## src/rtl/uart_rx_deframer_if.sv

```systemverilog
// Receive holding-register interface between uart_rx_deframer and the APB slave.
// master = deframer side, slave = APB side.
interface uart_rx_deframer_if #(
    parameter int unsigned BITWIDTH = 8
);
    logic [BITWIDTH-1:0] DATA_OUT;
    logic                RX_RDY;
    logic                OVERFLOW;
    logic                FRAMING_ERR;
    logic                PARITY_ERR;
    logic                RD_ACK;
    logic                ERR_CLR;

    modport master (
        output DATA_OUT, RX_RDY, OVERFLOW, FRAMING_ERR, PARITY_ERR,
        input  RD_ACK, ERR_CLR
    );

    modport slave (
        input  DATA_OUT, RX_RDY, OVERFLOW, FRAMING_ERR, PARITY_ERR,
        output RD_ACK, ERR_CLR
    );
endinterface

```

## src/rtl/uart_rx_deframer.sv

```systemverilog
// UART receive deframer: oversampled start/data/[parity]/stop recovery into a holding register.
// Optional parity bit enabled by defining UART_RX_PARITY_EN.
module uart_rx_deframer #(
    parameter int unsigned BITWIDTH   = 8,
    parameter int unsigned OVERSAMPLE = 16
) (
    input  logic                    PCLK,
    input  logic                    PRESETN,
    input  logic                    BAUD_TICK,
    input  logic                    RX,
    input  logic                    ODD_EVEN,
    uart_rx_deframer_if.master      rbuf
);
    localparam int unsigned CW = $clog2(OVERSAMPLE);
    localparam int unsigned IW = $clog2(BITWIDTH + 1);
    localparam logic [CW-1:0] CNT_LAST = CW'(OVERSAMPLE - 1);
    localparam logic [CW-1:0] CNT_MID  = CW'(OVERSAMPLE / 2 - 1);
    localparam logic [IW-1:0] IDX_LAST = IW'(BITWIDTH - 1);

    typedef enum logic [2:0] {IDLE, START, DATA, PARITY, STOP, BREAK} state_t;

    state_t              state;
    logic                rx_q1, rx_s;
    logic [CW-1:0]       cnt;
    logic [IW-1:0]       idx;
    logic [BITWIDTH-1:0] shreg;
    logic [BITWIDTH-1:0] data_out;
    logic                rx_rdy, overflow, framing_err, parity_err;
    logic                commit, par_bad;

`ifdef UART_RX_PARITY_EN
    logic par_bit;
    assign par_bad = ((^shreg) ^ par_bit) != ODD_EVEN;
`else
    logic unused_odd_even;
    assign unused_odd_even = ODD_EVEN;
    assign par_bad         = 1'b0;
`endif

    always_comb begin
        commit = 1'b0;
        if (state == STOP && BAUD_TICK && cnt == CNT_LAST)
            commit = 1'b1;
    end

    always_ff @(posedge PCLK or negedge PRESETN) begin
        if (!PRESETN) begin
            state       <= IDLE;
            rx_q1       <= 1'b1;
            rx_s        <= 1'b1;
            cnt         <= '0;
            idx         <= '0;
            shreg       <= '0;
            data_out    <= '0;
            rx_rdy      <= 1'b0;
            overflow    <= 1'b0;
            framing_err <= 1'b0;
            parity_err  <= 1'b0;
`ifdef UART_RX_PARITY_EN
            par_bit     <= 1'b0;
`endif
        end else begin
            rx_q1 <= RX;
            rx_s  <= rx_q1;

            case (state)
                IDLE: if (BAUD_TICK && !rx_s) begin
                    state <= START;
                    cnt   <= '0;
                end
                START: if (BAUD_TICK) begin
                    if (cnt == CNT_MID) begin
                        cnt <= '0;
                        idx <= '0;
                        state <= rx_s ? IDLE : DATA;
                    end else begin
                        cnt <= cnt + CW'(1);
                    end
                end
                DATA: if (BAUD_TICK) begin
                    if (cnt == CNT_LAST) begin
                        shreg <= {rx_s, shreg[BITWIDTH-1:1]};
                        cnt   <= '0;
                        idx   <= idx + IW'(1);
                        if (idx == IDX_LAST) begin
`ifdef UART_RX_PARITY_EN
                            state <= PARITY;
`else
                            state <= STOP;
`endif
                        end
                    end else begin
                        cnt <= cnt + CW'(1);
                    end
                end
`ifdef UART_RX_PARITY_EN
                PARITY: if (BAUD_TICK) begin
                    if (cnt == CNT_LAST) begin
                        par_bit <= rx_s;
                        cnt     <= '0;
                        state   <= STOP;
                    end else begin
                        cnt <= cnt + CW'(1);
                    end
                end
`endif
                STOP: if (BAUD_TICK) begin
                    if (cnt == CNT_LAST) begin
                        cnt   <= '0;
                        state <= rx_s ? IDLE : BREAK;
                    end else begin
                        cnt <= cnt + CW'(1);
                    end
                end
                // A held-low line must go high before another start bit is accepted.
                BREAK: if (rx_s) state <= IDLE;
                default: state <= IDLE;
            endcase

            // Clear first so a same-cycle error set takes priority.
            if (rbuf.ERR_CLR) begin
                overflow    <= 1'b0;
                framing_err <= 1'b0;
                parity_err  <= 1'b0;
            end

            if (commit) begin
                if (!rx_rdy || rbuf.RD_ACK) begin
                    data_out <= shreg;
                    rx_rdy   <= 1'b1;
                end else begin
                    overflow <= 1'b1;
                end
                if (!rx_s)   framing_err <= 1'b1;
                if (par_bad) parity_err  <= 1'b1;
            end else if (rbuf.RD_ACK) begin
                rx_rdy <= 1'b0;
            end
        end
    end

    assign rbuf.DATA_OUT    = data_out;
    assign rbuf.RX_RDY      = rx_rdy;
    assign rbuf.OVERFLOW    = overflow;
    assign rbuf.FRAMING_ERR = framing_err;
    assign rbuf.PARITY_ERR  = parity_err;
endmodule

```

## src/flat_wrapper.sv

```systemverilog
// flat-port wrapper written by rule: the top's interface ports become plain ports
module uart_rx_deframer_flat 
#(
    parameter int unsigned BITWIDTH   = 8,
    parameter int unsigned OVERSAMPLE = 16
)
  (PCLK, PRESETN, BAUD_TICK, RX, ODD_EVEN, rbuf_DATA_OUT, rbuf_RX_RDY, rbuf_OVERFLOW, rbuf_FRAMING_ERR, rbuf_PARITY_ERR, rbuf_RD_ACK, rbuf_ERR_CLR);
  uart_rx_deframer_if #(.BITWIDTH(BITWIDTH)) rbuf_i ();
  input  logic PCLK;
  input  logic PRESETN;
  input  logic BAUD_TICK;
  input  logic RX;
  input  logic ODD_EVEN;
  output wire logic [$bits(rbuf_i.DATA_OUT)-1:0] rbuf_DATA_OUT;
  output wire logic [$bits(rbuf_i.RX_RDY)-1:0] rbuf_RX_RDY;
  output wire logic [$bits(rbuf_i.OVERFLOW)-1:0] rbuf_OVERFLOW;
  output wire logic [$bits(rbuf_i.FRAMING_ERR)-1:0] rbuf_FRAMING_ERR;
  output wire logic [$bits(rbuf_i.PARITY_ERR)-1:0] rbuf_PARITY_ERR;
  input wire logic [$bits(rbuf_i.RD_ACK)-1:0] rbuf_RD_ACK;
  input wire logic [$bits(rbuf_i.ERR_CLR)-1:0] rbuf_ERR_CLR;
  assign rbuf_DATA_OUT = rbuf_i.DATA_OUT;
  assign rbuf_RX_RDY = rbuf_i.RX_RDY;
  assign rbuf_OVERFLOW = rbuf_i.OVERFLOW;
  assign rbuf_FRAMING_ERR = rbuf_i.FRAMING_ERR;
  assign rbuf_PARITY_ERR = rbuf_i.PARITY_ERR;
  assign rbuf_i.RD_ACK = rbuf_RD_ACK;
  assign rbuf_i.ERR_CLR = rbuf_ERR_CLR;
  uart_rx_deframer #(.BITWIDTH(BITWIDTH), .OVERSAMPLE(OVERSAMPLE)) u_core (.PCLK(PCLK), .PRESETN(PRESETN), .BAUD_TICK(BAUD_TICK), .RX(RX), .ODD_EVEN(ODD_EVEN), .rbuf(rbuf_i));
endmodule
```

## config.mk

```make
export PLATFORM = asap7
export DESIGN_NAME = uart_rx_deframer_flat
export DESIGN_NICKNAME = d
export VERILOG_FILES = /design/src/rtl/uart_rx_deframer_if.sv /design/src/rtl/uart_rx_deframer.sv /design/src/flat_wrapper.sv
export SDC_FILE = /design/constraint.sdc
export NUM_CORES = 1
export LEC_CHECK = 0
export ABC_AREA = 1
export BUFFER_PORTS_ARGS = -buffer_cell BUFx2_ASAP7_75t_R
export CAP_MARGIN = 5
export CORE_ASPECT_RATIO = 1.2
export CORE_MARGIN = 1.5
export CORE_UTILIZATION = 55
export CORNER = WC
export DETAILED_ROUTE_END_ITERATION = 10
export PLACE_DENSITY_LB_ADDON = 0.1
export REMOVE_ABC_BUFFERS = 1
export SLEW_MARGIN = 25
export SYNTH_ARGS = -nofsm -noshare
export SYNTH_HDL_FRONTEND = slang
export SYNTH_SLANG_ARGS = --single-unit
```

## constraint.sdc

```tcl
# times in ps, capacitances in fF
create_clock -name PCLK -period 475 [get_ports PCLK]
set_clock_uncertainty 15 [all_clocks]
set_input_delay 47.5 -clock PCLK [delete_from_list [all_inputs] [get_ports PCLK]]
set_output_delay 47.5 -clock PCLK [all_outputs]
set_load 2 [all_outputs]
```

## After elaboration in Yosys (flattened, before gate mapping)

Cells that the tools add are included.

- Bits in registers: 32
- Latch bits: 0
- RAM bits: 0
- ROM bits: 0
- Bits of input ports: 7
- Output and inout bits: 12
- Logic and storage cells: 80
- Memories: 0

- $add $sub $neg: 2
- $mul: 0
- Divide/modulo/power cells: 0
- Magnitude comparators: 0
- Equal/unequal tests: 18
- Shift-type cells: 0
- Multiplexer cells: 33
- Bitwise operators: 0
- Reductions and logical operators: 17

Operators by type and width:

| operator | count |
|---|---|
| two-way mux 4 bit | 9 |
| two-way mux 3 bit | 10 |
| case mux 3 bit (5 select lines) | 1 |
| inequality test 2 x 1 -> 1 bit, second input constant | 6 |
| case mux 4 bit (3 select lines) | 1 |
| two-way mux 1 bit | 10 |
| inequality test 2 bit, second input constant | 5 |
| AND reduction 9 bit | 1 |
| adder 4 x 1 -> 4 bit, second input constant | 2 |
| equality test 4 x 3 -> 1 bit, second input constant | 2 |
| case mux 4 bit (2 select lines) | 1 |
| equality test 3 bit, second input constant | 2 |
| AND reduction 5 bit | 1 |
| equality test 4 bit, second input constant | 1 |
| AND reduction 2 bit | 2 |
| AND reduction 4 bit | 1 |
| nonzero test 2 bit | 2 |
| equality test 3 x 1 -> 1 bit, second input constant | 1 |
| equality test 3 x 2 -> 1 bit, second input constant | 1 |
| logical AND 1 bit | 3 |
| logical NOT 3 bit | 1 |
| AND reduction 3 bit | 1 |
| nonzero test 3 bit | 1 |
| logical NOT 1 bit | 2 |
| other kinds (3) | 3 |

## Longest topological paths before layout

Gate-level depths: netlist of run 1.

- Word-level depth: 6
- Gate-level depth with buffers: 9
- Gate-level depth less buffers: 7

## Worst setup path after synthesis of run 1

No wires, ideal clock.

- Kind: flip-flop to flip-flop
- From: reg u_core.state[2]
- To: reg u_core.idx[1]
- Data arrival time: 381.9 ps
- Required time: 423.7 ps
- Path slack: 41.7 ps
- Stages on the path, launching flop included: 9
- Buffers on the path: 1
- Clock period less this slack: 433.3 ps
- Path through: DFFASRHQNx1 > NAND2x2 > NOR2x2 > BUFx6f > NAND2x2 > OAI21x1 > NOR2x2 > NAND2x1 > NAND2x2

- Word-level cells in the longest chain between the ends: 3

Ends and longest elaborated chain:

| item | line | text |
|---|---|---|
| start, declared | uart_rx_deframer.sv:22 | `state_t state;` |
| start signal, assigned | uart_rx_deframer.sv:75 | `state <= rx_s ? IDLE : DATA;` |
| start signal, assigned | uart_rx_deframer.sv:110 | `state <= rx_s ? IDLE : BREAK;` |
| equality test 3 x 2 -> 1 bit / equality test 3 x 1 -> 1 bit (equally long branches) | uart_rx_deframer.sv:66 | `case (state)` |
| inequality test 2 x 1 -> 1 bit (no source line) (tied with other cells) | - |  |
| AND reduction 5 bit (no source line) | - |  |
| end signal, assigned | uart_rx_deframer.sv:84 | `idx <= idx + IW'(1);` |
| end, declared | uart_rx_deframer.sv:25 | `logic [IW-1:0] idx;` |

Parallel ways exist; a longest one is shown, timed or not.
A chain may end at the register's enable or synchronous reset.

## Worst setup path after layout of run 1

- From: reg u_core.state[2]
- To: reg u_core.idx[2]

The elaborated chain is that of the path after synthesis.

==> metrics.cfg, run 1 <==
[clock_tree]
tritoncts = built
cts_made_buffers = 5
clock_sinks = 32
postCtsSetupRepairBufs = 0
path_clk_slew_ps = 51
clock-root-buffer = BUFx2
htreeDepth = 2
clockBufferDepth = 2
insertion_delay_ps = 76
cts_hold_buffers = 9
cts_resized = 0

[drt]
viasPerCell = 5.51
drt_wl_total_um = 426
drc = 0
vias = 1786
post_drt_wl_per_cell_um = 1.31
drt_iter0_markers = 22
firstDrtPassIters = 2
drtAntennaViolNets = 0

[sta]
hold_violations = 0
tns_ps = 0
timing.hold.ws_ps = 6.29
max_freq_mhz = 2210
slew_viol_final = 0
setup_violations = 0
tightest_slew_ps = 131
grt_setup_unrepaired = no
max_slew_margin = 0.591
fin_crit_ps = 452
fin_crit_sh = 0.951
fin_ws_ps = 23.3

[logic_synthesis]
ys_types = 24
synth_common_cells = NAND2x1, DFFASRHQNx1, INVx1
yosys-top-cells-area = DFFASRHQNx1, NAND2x1, OAI21x1
yosysSeqAreaShare = 0.435
synth_top_flop_cell = DFFASRHQNx1
synthArstFlopShare = 1.00
syn_area_per_cell_um2 = 0.138
synth.most_common_cell = NAND2x1
yosysTopAreaCell = DFFASRHQNx1
synthCells = 202
synth_top_area_frac = 0.435
synth-seq-cells = 32
yosys_warnings = 1
synth.cell_area_um2 = 27.9

[place]
dpl_cell_area_um2 = 32.0
dp_hpwl_um = 333
place_inst = 307
gp_congestion = 0.528
dpl_worst_slack_ps = 32.9
port_buffers = 16

[pwr]
p_per_area_nw_per_um2 = 6650
power_mw = 0.222
p_leak_nw = 326
vdd_drop_max_uv = 1730

[final_layout]
nets = 274
final_util = 0.682
fin_cells = 324
areaGrowthSynthToFinish_pct = 19.7
fill_cells = 275
postLayoutCellArea_um2 = 33.4
seq_area_um2 = 12.1
multi_input_area_um2 = 13.5
n_antenna_cell = 0
drive_gt1_frac = 0.246

[worst_setup_path]
worst-r2r-setup-slack_ps = 23
worstSetupPathType = reg -> reg
reg2reg_depth = 7
crit_arrival_ps = 506
path_max_fanout = 9
r2r_start = u_core.state[2]
end_kind = flip-flop
cpPeakStageDelay_ps = 145
r2r-end = u_core.idx[2]
cp-start-kind = flip-flop
cp.required_ps = 529
path_cells = NAND2x2, NOR2x2, AO21x1, NAND2x1, NOR2x2, NAND2x1, NAND2x2
crit_slowest_cell = DFFASRHQNx1

[worst_hold_path]
hp-start = rbuf_ERR_CLR
hp-class = in -> reg
whs_path_depth = 4
holdPathEnd = u_core.rbuf.OVERFLOW

[grt]
grt_start_max_net_pins = 20
grt_pass1_vias = 1789
grt_util_all_layers = 0.0567
grt-ovfl-total = 0
grt_pass1_wl_um = 746

[die]
die_w_um = 9.50
die_area_um2 = 103
rows = 28
die_h_um = 10.8
initial_utilization = 0.570
core_area_um2 = 49.0
ios = 19

[status]
status = finished, final reports clean

[run]
max_cap_viol_count = 0

report_power, final:
group	switching, mW	internal (mW)
sequential	0.0117	0.0531
combinational	0.0737	0.0418
clock	0.0213	0.0201
total	0.107	0.115
cells in the final DEF (no fill, tap or decap):
| cell | n |
|---|---|
| INVx1 | 28 |
| TIELOx1 | 1 |
| BUFx8 | 2 |
| OR4x1 | 8 |
| BUFx3 | 1 |
| TIEHIx1 | 32 |
| INVx3 | 1 |
| AO21x1 | 13 |
| NOR2x2 | 4 |
| OR3x1 | 2 |
| OAI22x1 | 2 |
| AND2x2 | 3 |
| MAJx2 | 1 |
| NOR2x1 | 19 |
| NAND2x1 | 35 |
| INVx2 | 4 |
| NAND2x2 | 7 |
| OA21x2 | 4 |
| AOI21x1 | 5 |
| BUFx2 | 38 |
| NOR3x1 | 3 |
| NAND3x1 | 3 |
| XOR2x2 | 1 |
| OAI21x1 | 19 |
| DFFASRHQNx1 | 32 |
final cells by class:
type                       instances  area share
tie                               33      0.0432
sequential                        32       0.363
multi-input combinational        129       0.403
clock inverter                     1     0.00218
inverter                          32      0.0436
tap                               56      0.0489
timing repair buffer              34      0.0746
clock buffer                       7      0.0214
critical path, delay by kind of cell (launching register included):
family,cells,cell delay (ps)
AOI/OAI and AO/OA,1,49
DFF,1,145
and+or+nand+nor,6,235
flip-flops by register name (all words and copies together), names as in the netlist, 3 cells and up:
| signal | cells |
|---|---|
| u_core.idx | 4 |
| u_core.cnt | 4 |
| u_core.state | 3 |
| u_core.rbuf.DATA_OUT | 8 |
| u_core.shreg | 8 |
worst max-delay path by stage:
stage                          from              end  slack [ps]  depth (start not counted)
floorplan           u_core.state[0]  u_core.shreg[6]          35                          6
global placement    u_core.state[2]    u_core.idx[3]          36                          7
detailed placement  u_core.state[2]    u_core.idx[2]          33                          7
CTS                 u_core.state[2]    u_core.idx[2]          24                          7
global route        u_core.state[2]    u_core.idx[2]           3                          7
finish              u_core.state[2]    u_core.idx[2]          23                          7
metal layers:
metal,part of all wire,track usage,wire length (µm)
M2,0.35,0.107,149
M3,0.55,0.131,234
M4,0.070,0.0153,30
M5,0.028,0.0193,12
M6,0,0,0
M7,0,0,0
cells by family (layout without fill, tap and decap cells):
| family | Yosys count | count (layout) | synth area share |
|---|---|---|---|
| compound gates | 43 | 43 | 0.166 |
| flops | 32 | 32 | 0.435 |
| other cells | 2 | 33 | 0.00313 |
| fa+ha+maj | 1 | 1 | 0.00470 |
| buf+inv | 39 | 74 | 0.0794 |
| xor+xnor | 1 | 1 | 0.00575 |
| simple gates | 84 | 84 | 0.306 |
No activity file was read; power rests on OpenSTA's default activity.
==> run 2, diff against run 1 <==
Settings changed: CORE_ASPECT_RATIO 1.2 to unset, SLEW_MARGIN 25 to 20.
==> run 2 against run 1 <==
Against the previous run: sequential power decreased by 2%; first-iteration DRC count is 45% lower; clock power fell by 9.7%; non-clock buffer count fell by 4; maximum frequency decreased by 0.71%; critical path depth shrank 1; largest cell class unchanged; critical path type unchanged; critical endpoint is now u_core.rbuf.DATA_OUT[6].
==> metrics.cfg, run 2 (synthesis results as in run 1) <==
[die]
die_h_um = 10.1
die_w_um = 10.1
initial_utilization = 0.584
die_area_um2 = 102
rows = 25
core_area_um2 = 47.7
ios = 19

[sta]
grt_setup_unrepaired = no
fin_ws_ps = 20.0
tightest_slew_ps = 143
slew_viol_final = 0
max_freq_mhz = 2200
fin_crit_sh = 0.958
max_slew_margin = 0.553
fin_crit_ps = 455
tns_ps = 0
hold_violations = 0
setup_violations = 0

[worst_setup_path]
worstSetupPathType = reg -> reg
cp-start-kind = flip-flop
path_delay_family = simple AND/OR/NAND/NOR gates
r2r_start = u_core.state[1]
critPathBufInv = 1
r2r-end = u_core.rbuf.DATA_OUT[6]
crit_arrival_ps = 489
worst-r2r-setup-slack_ps = 20
crit_top_cell = NAND2x1
crit_slowest_cell = DFFASRHQNx1
end_kind = flip-flop
path_cells = NAND2x1, NOR2x1, INVx2, OR3x1, NAND2x1, NAND2x1
path_max_fanout = 10
cpPeakStageDelay_ps = 136
reg2reg_depth = 6
cp.required_ps = 509

[pwr]
swShare = 0.490
vdd_drop_max_uv = 2290
seqPwrFrac = 0.295
p_leak_nw = 319
switching_power_mw = 0.105
pwr-share-clk = 0.175
p_per_area_nw_per_um2 = 6530
p_int_mw = 0.109
combinationalPowerShare = 0.530

[final_layout]
fill_cells = 265
most-common-layout-cells = BUFx2, NAND2x1, DFFASRHQNx1, TIEHIx1, INVx1
drive_gt1_frac = 0.235
nets = 270
n_antenna_cell = 0
areaGrowthSynthToFinish_pct = 17.7
postLayoutCellArea_um2 = 32.8
final_common_cell = BUFx2

[grt]
grt_pass1_vias = 1678
grt_util_all_layers = 0.0558
grt-ovfl-total = 0
grt_pass1_wl_um = 723
grt_start_max_net_pins = 20

[clock_tree]
clockBufferDepth = 2
clock_sinks = 32
postCtsSetupRepairBufs = 0
cts_made_buffers = 5
tritoncts = built
htreeDepth = 2
cts_resized = 0
cts_hold_buffers = 7
clock-root-buffer = BUFx2
insertion_delay_ps = 78
path_clk_slew_ps = 49

[worst_hold_path]
hp-class = in -> async

[drt]
drt_iter0_markers = 12
drc = 0
drtAntennaViolNets = 0
viasPerCell = 5.72
vias = 1795
firstDrtPassIters = 2
post_drt_wl_per_cell_um = 1.35
drt_wl_total_um = 423

[place]
dpl_cell_area_um2 = 31.6
gp_congestion = 0.523
port_buffers = 16
dp_hpwl_um = 332
dpl_worst_slack_ps = 30.7

[status]
status = finished, final reports clean

[run]
max_cap_viol_count = 0

-- run 2: cell types whose count changed in the layout (fill, tap and decap cells not counted), sizes merged --
cell	delta
BUF	-4
-- run 2: stage by stage --
step / power, mW / util / instances / hold WS, ps
after detailed placement: 0.178 / 0.663 / 299 / 39.5
after global routing: 0.224 / 0.688 / 314 / 0.986
after floorplan: 0.164 / - / 226 / -10.3
after CTS: 0.216 / 0.688 / 314 / 5.36
after global placement: 0.177 / 0.663 / 299 / 39.4
final: 0.215 / 0.688 / 314 / 3.70
-- run 2: how the worst max path moves through the flow --
stage	from	endpoint	cells past startpoint
6_report	u_core.state[1]	u_core.rbuf.DATA_OUT[6]	6
4_1_cts	u_core.state[1]	u_core.rbuf.DATA_OUT[6]	6
2_1_floorplan	u_core.state[0]	u_core.shreg[6]	6
3_3_place_gp	u_core.state[2]	u_core.idx[1]	7
5_1_grt	u_core.state[1]	u_core.rbuf.DATA_OUT[4]	6
3_5_place_dp	u_core.state[1]	u_core.rbuf.DATA_OUT[0]	6
-- run 2: cell type report --
cell class,instances,area [µm²],area share
Multi-Input combinational cell,129,13.5,0.410
Clock inverter,1,0.0875,0.00266
Inverter,32,1.46,0.0444
Clock buffer,7,0.612,0.0186
Timing Repair Buffer,30,2.19,0.0666
Sequential cell,32,12.1,0.369
Tap cell,50,1.46,0.0444
Tie cell,33,1.44,0.0439
-- run 2: power groups by stage --
stage	clock network, mW	registers (mW)	logic [mW]
floorplan	0	0.0671	0.0968
global placement	0	0.0650	0.112
detailed placement	0	0.0651	0.113
CTS	0.0382	0.0635	0.114
global route	0.0404	0.0639	0.120
finish	0.0374	0.0634	0.114
-- run 2: layer usage --
metal	wire (µm)	vias up	GRT usage
M7	0	-	0
M6	0	0	0
M5	9	0	0.0158
M4	32	14	0.0185
M3	208	98	0.110
M2	172	960	0.127
M1	-	723	-
-- run 2: worst reg2reg max path, stage by stage, from the launching register on --
cell and delay [ps]:
DFFASRHQNx1 136, NAND2x1 42, NOR2x1 41, INVx2 48
OR3x1 90, NAND2x1 33, NAND2x1 23
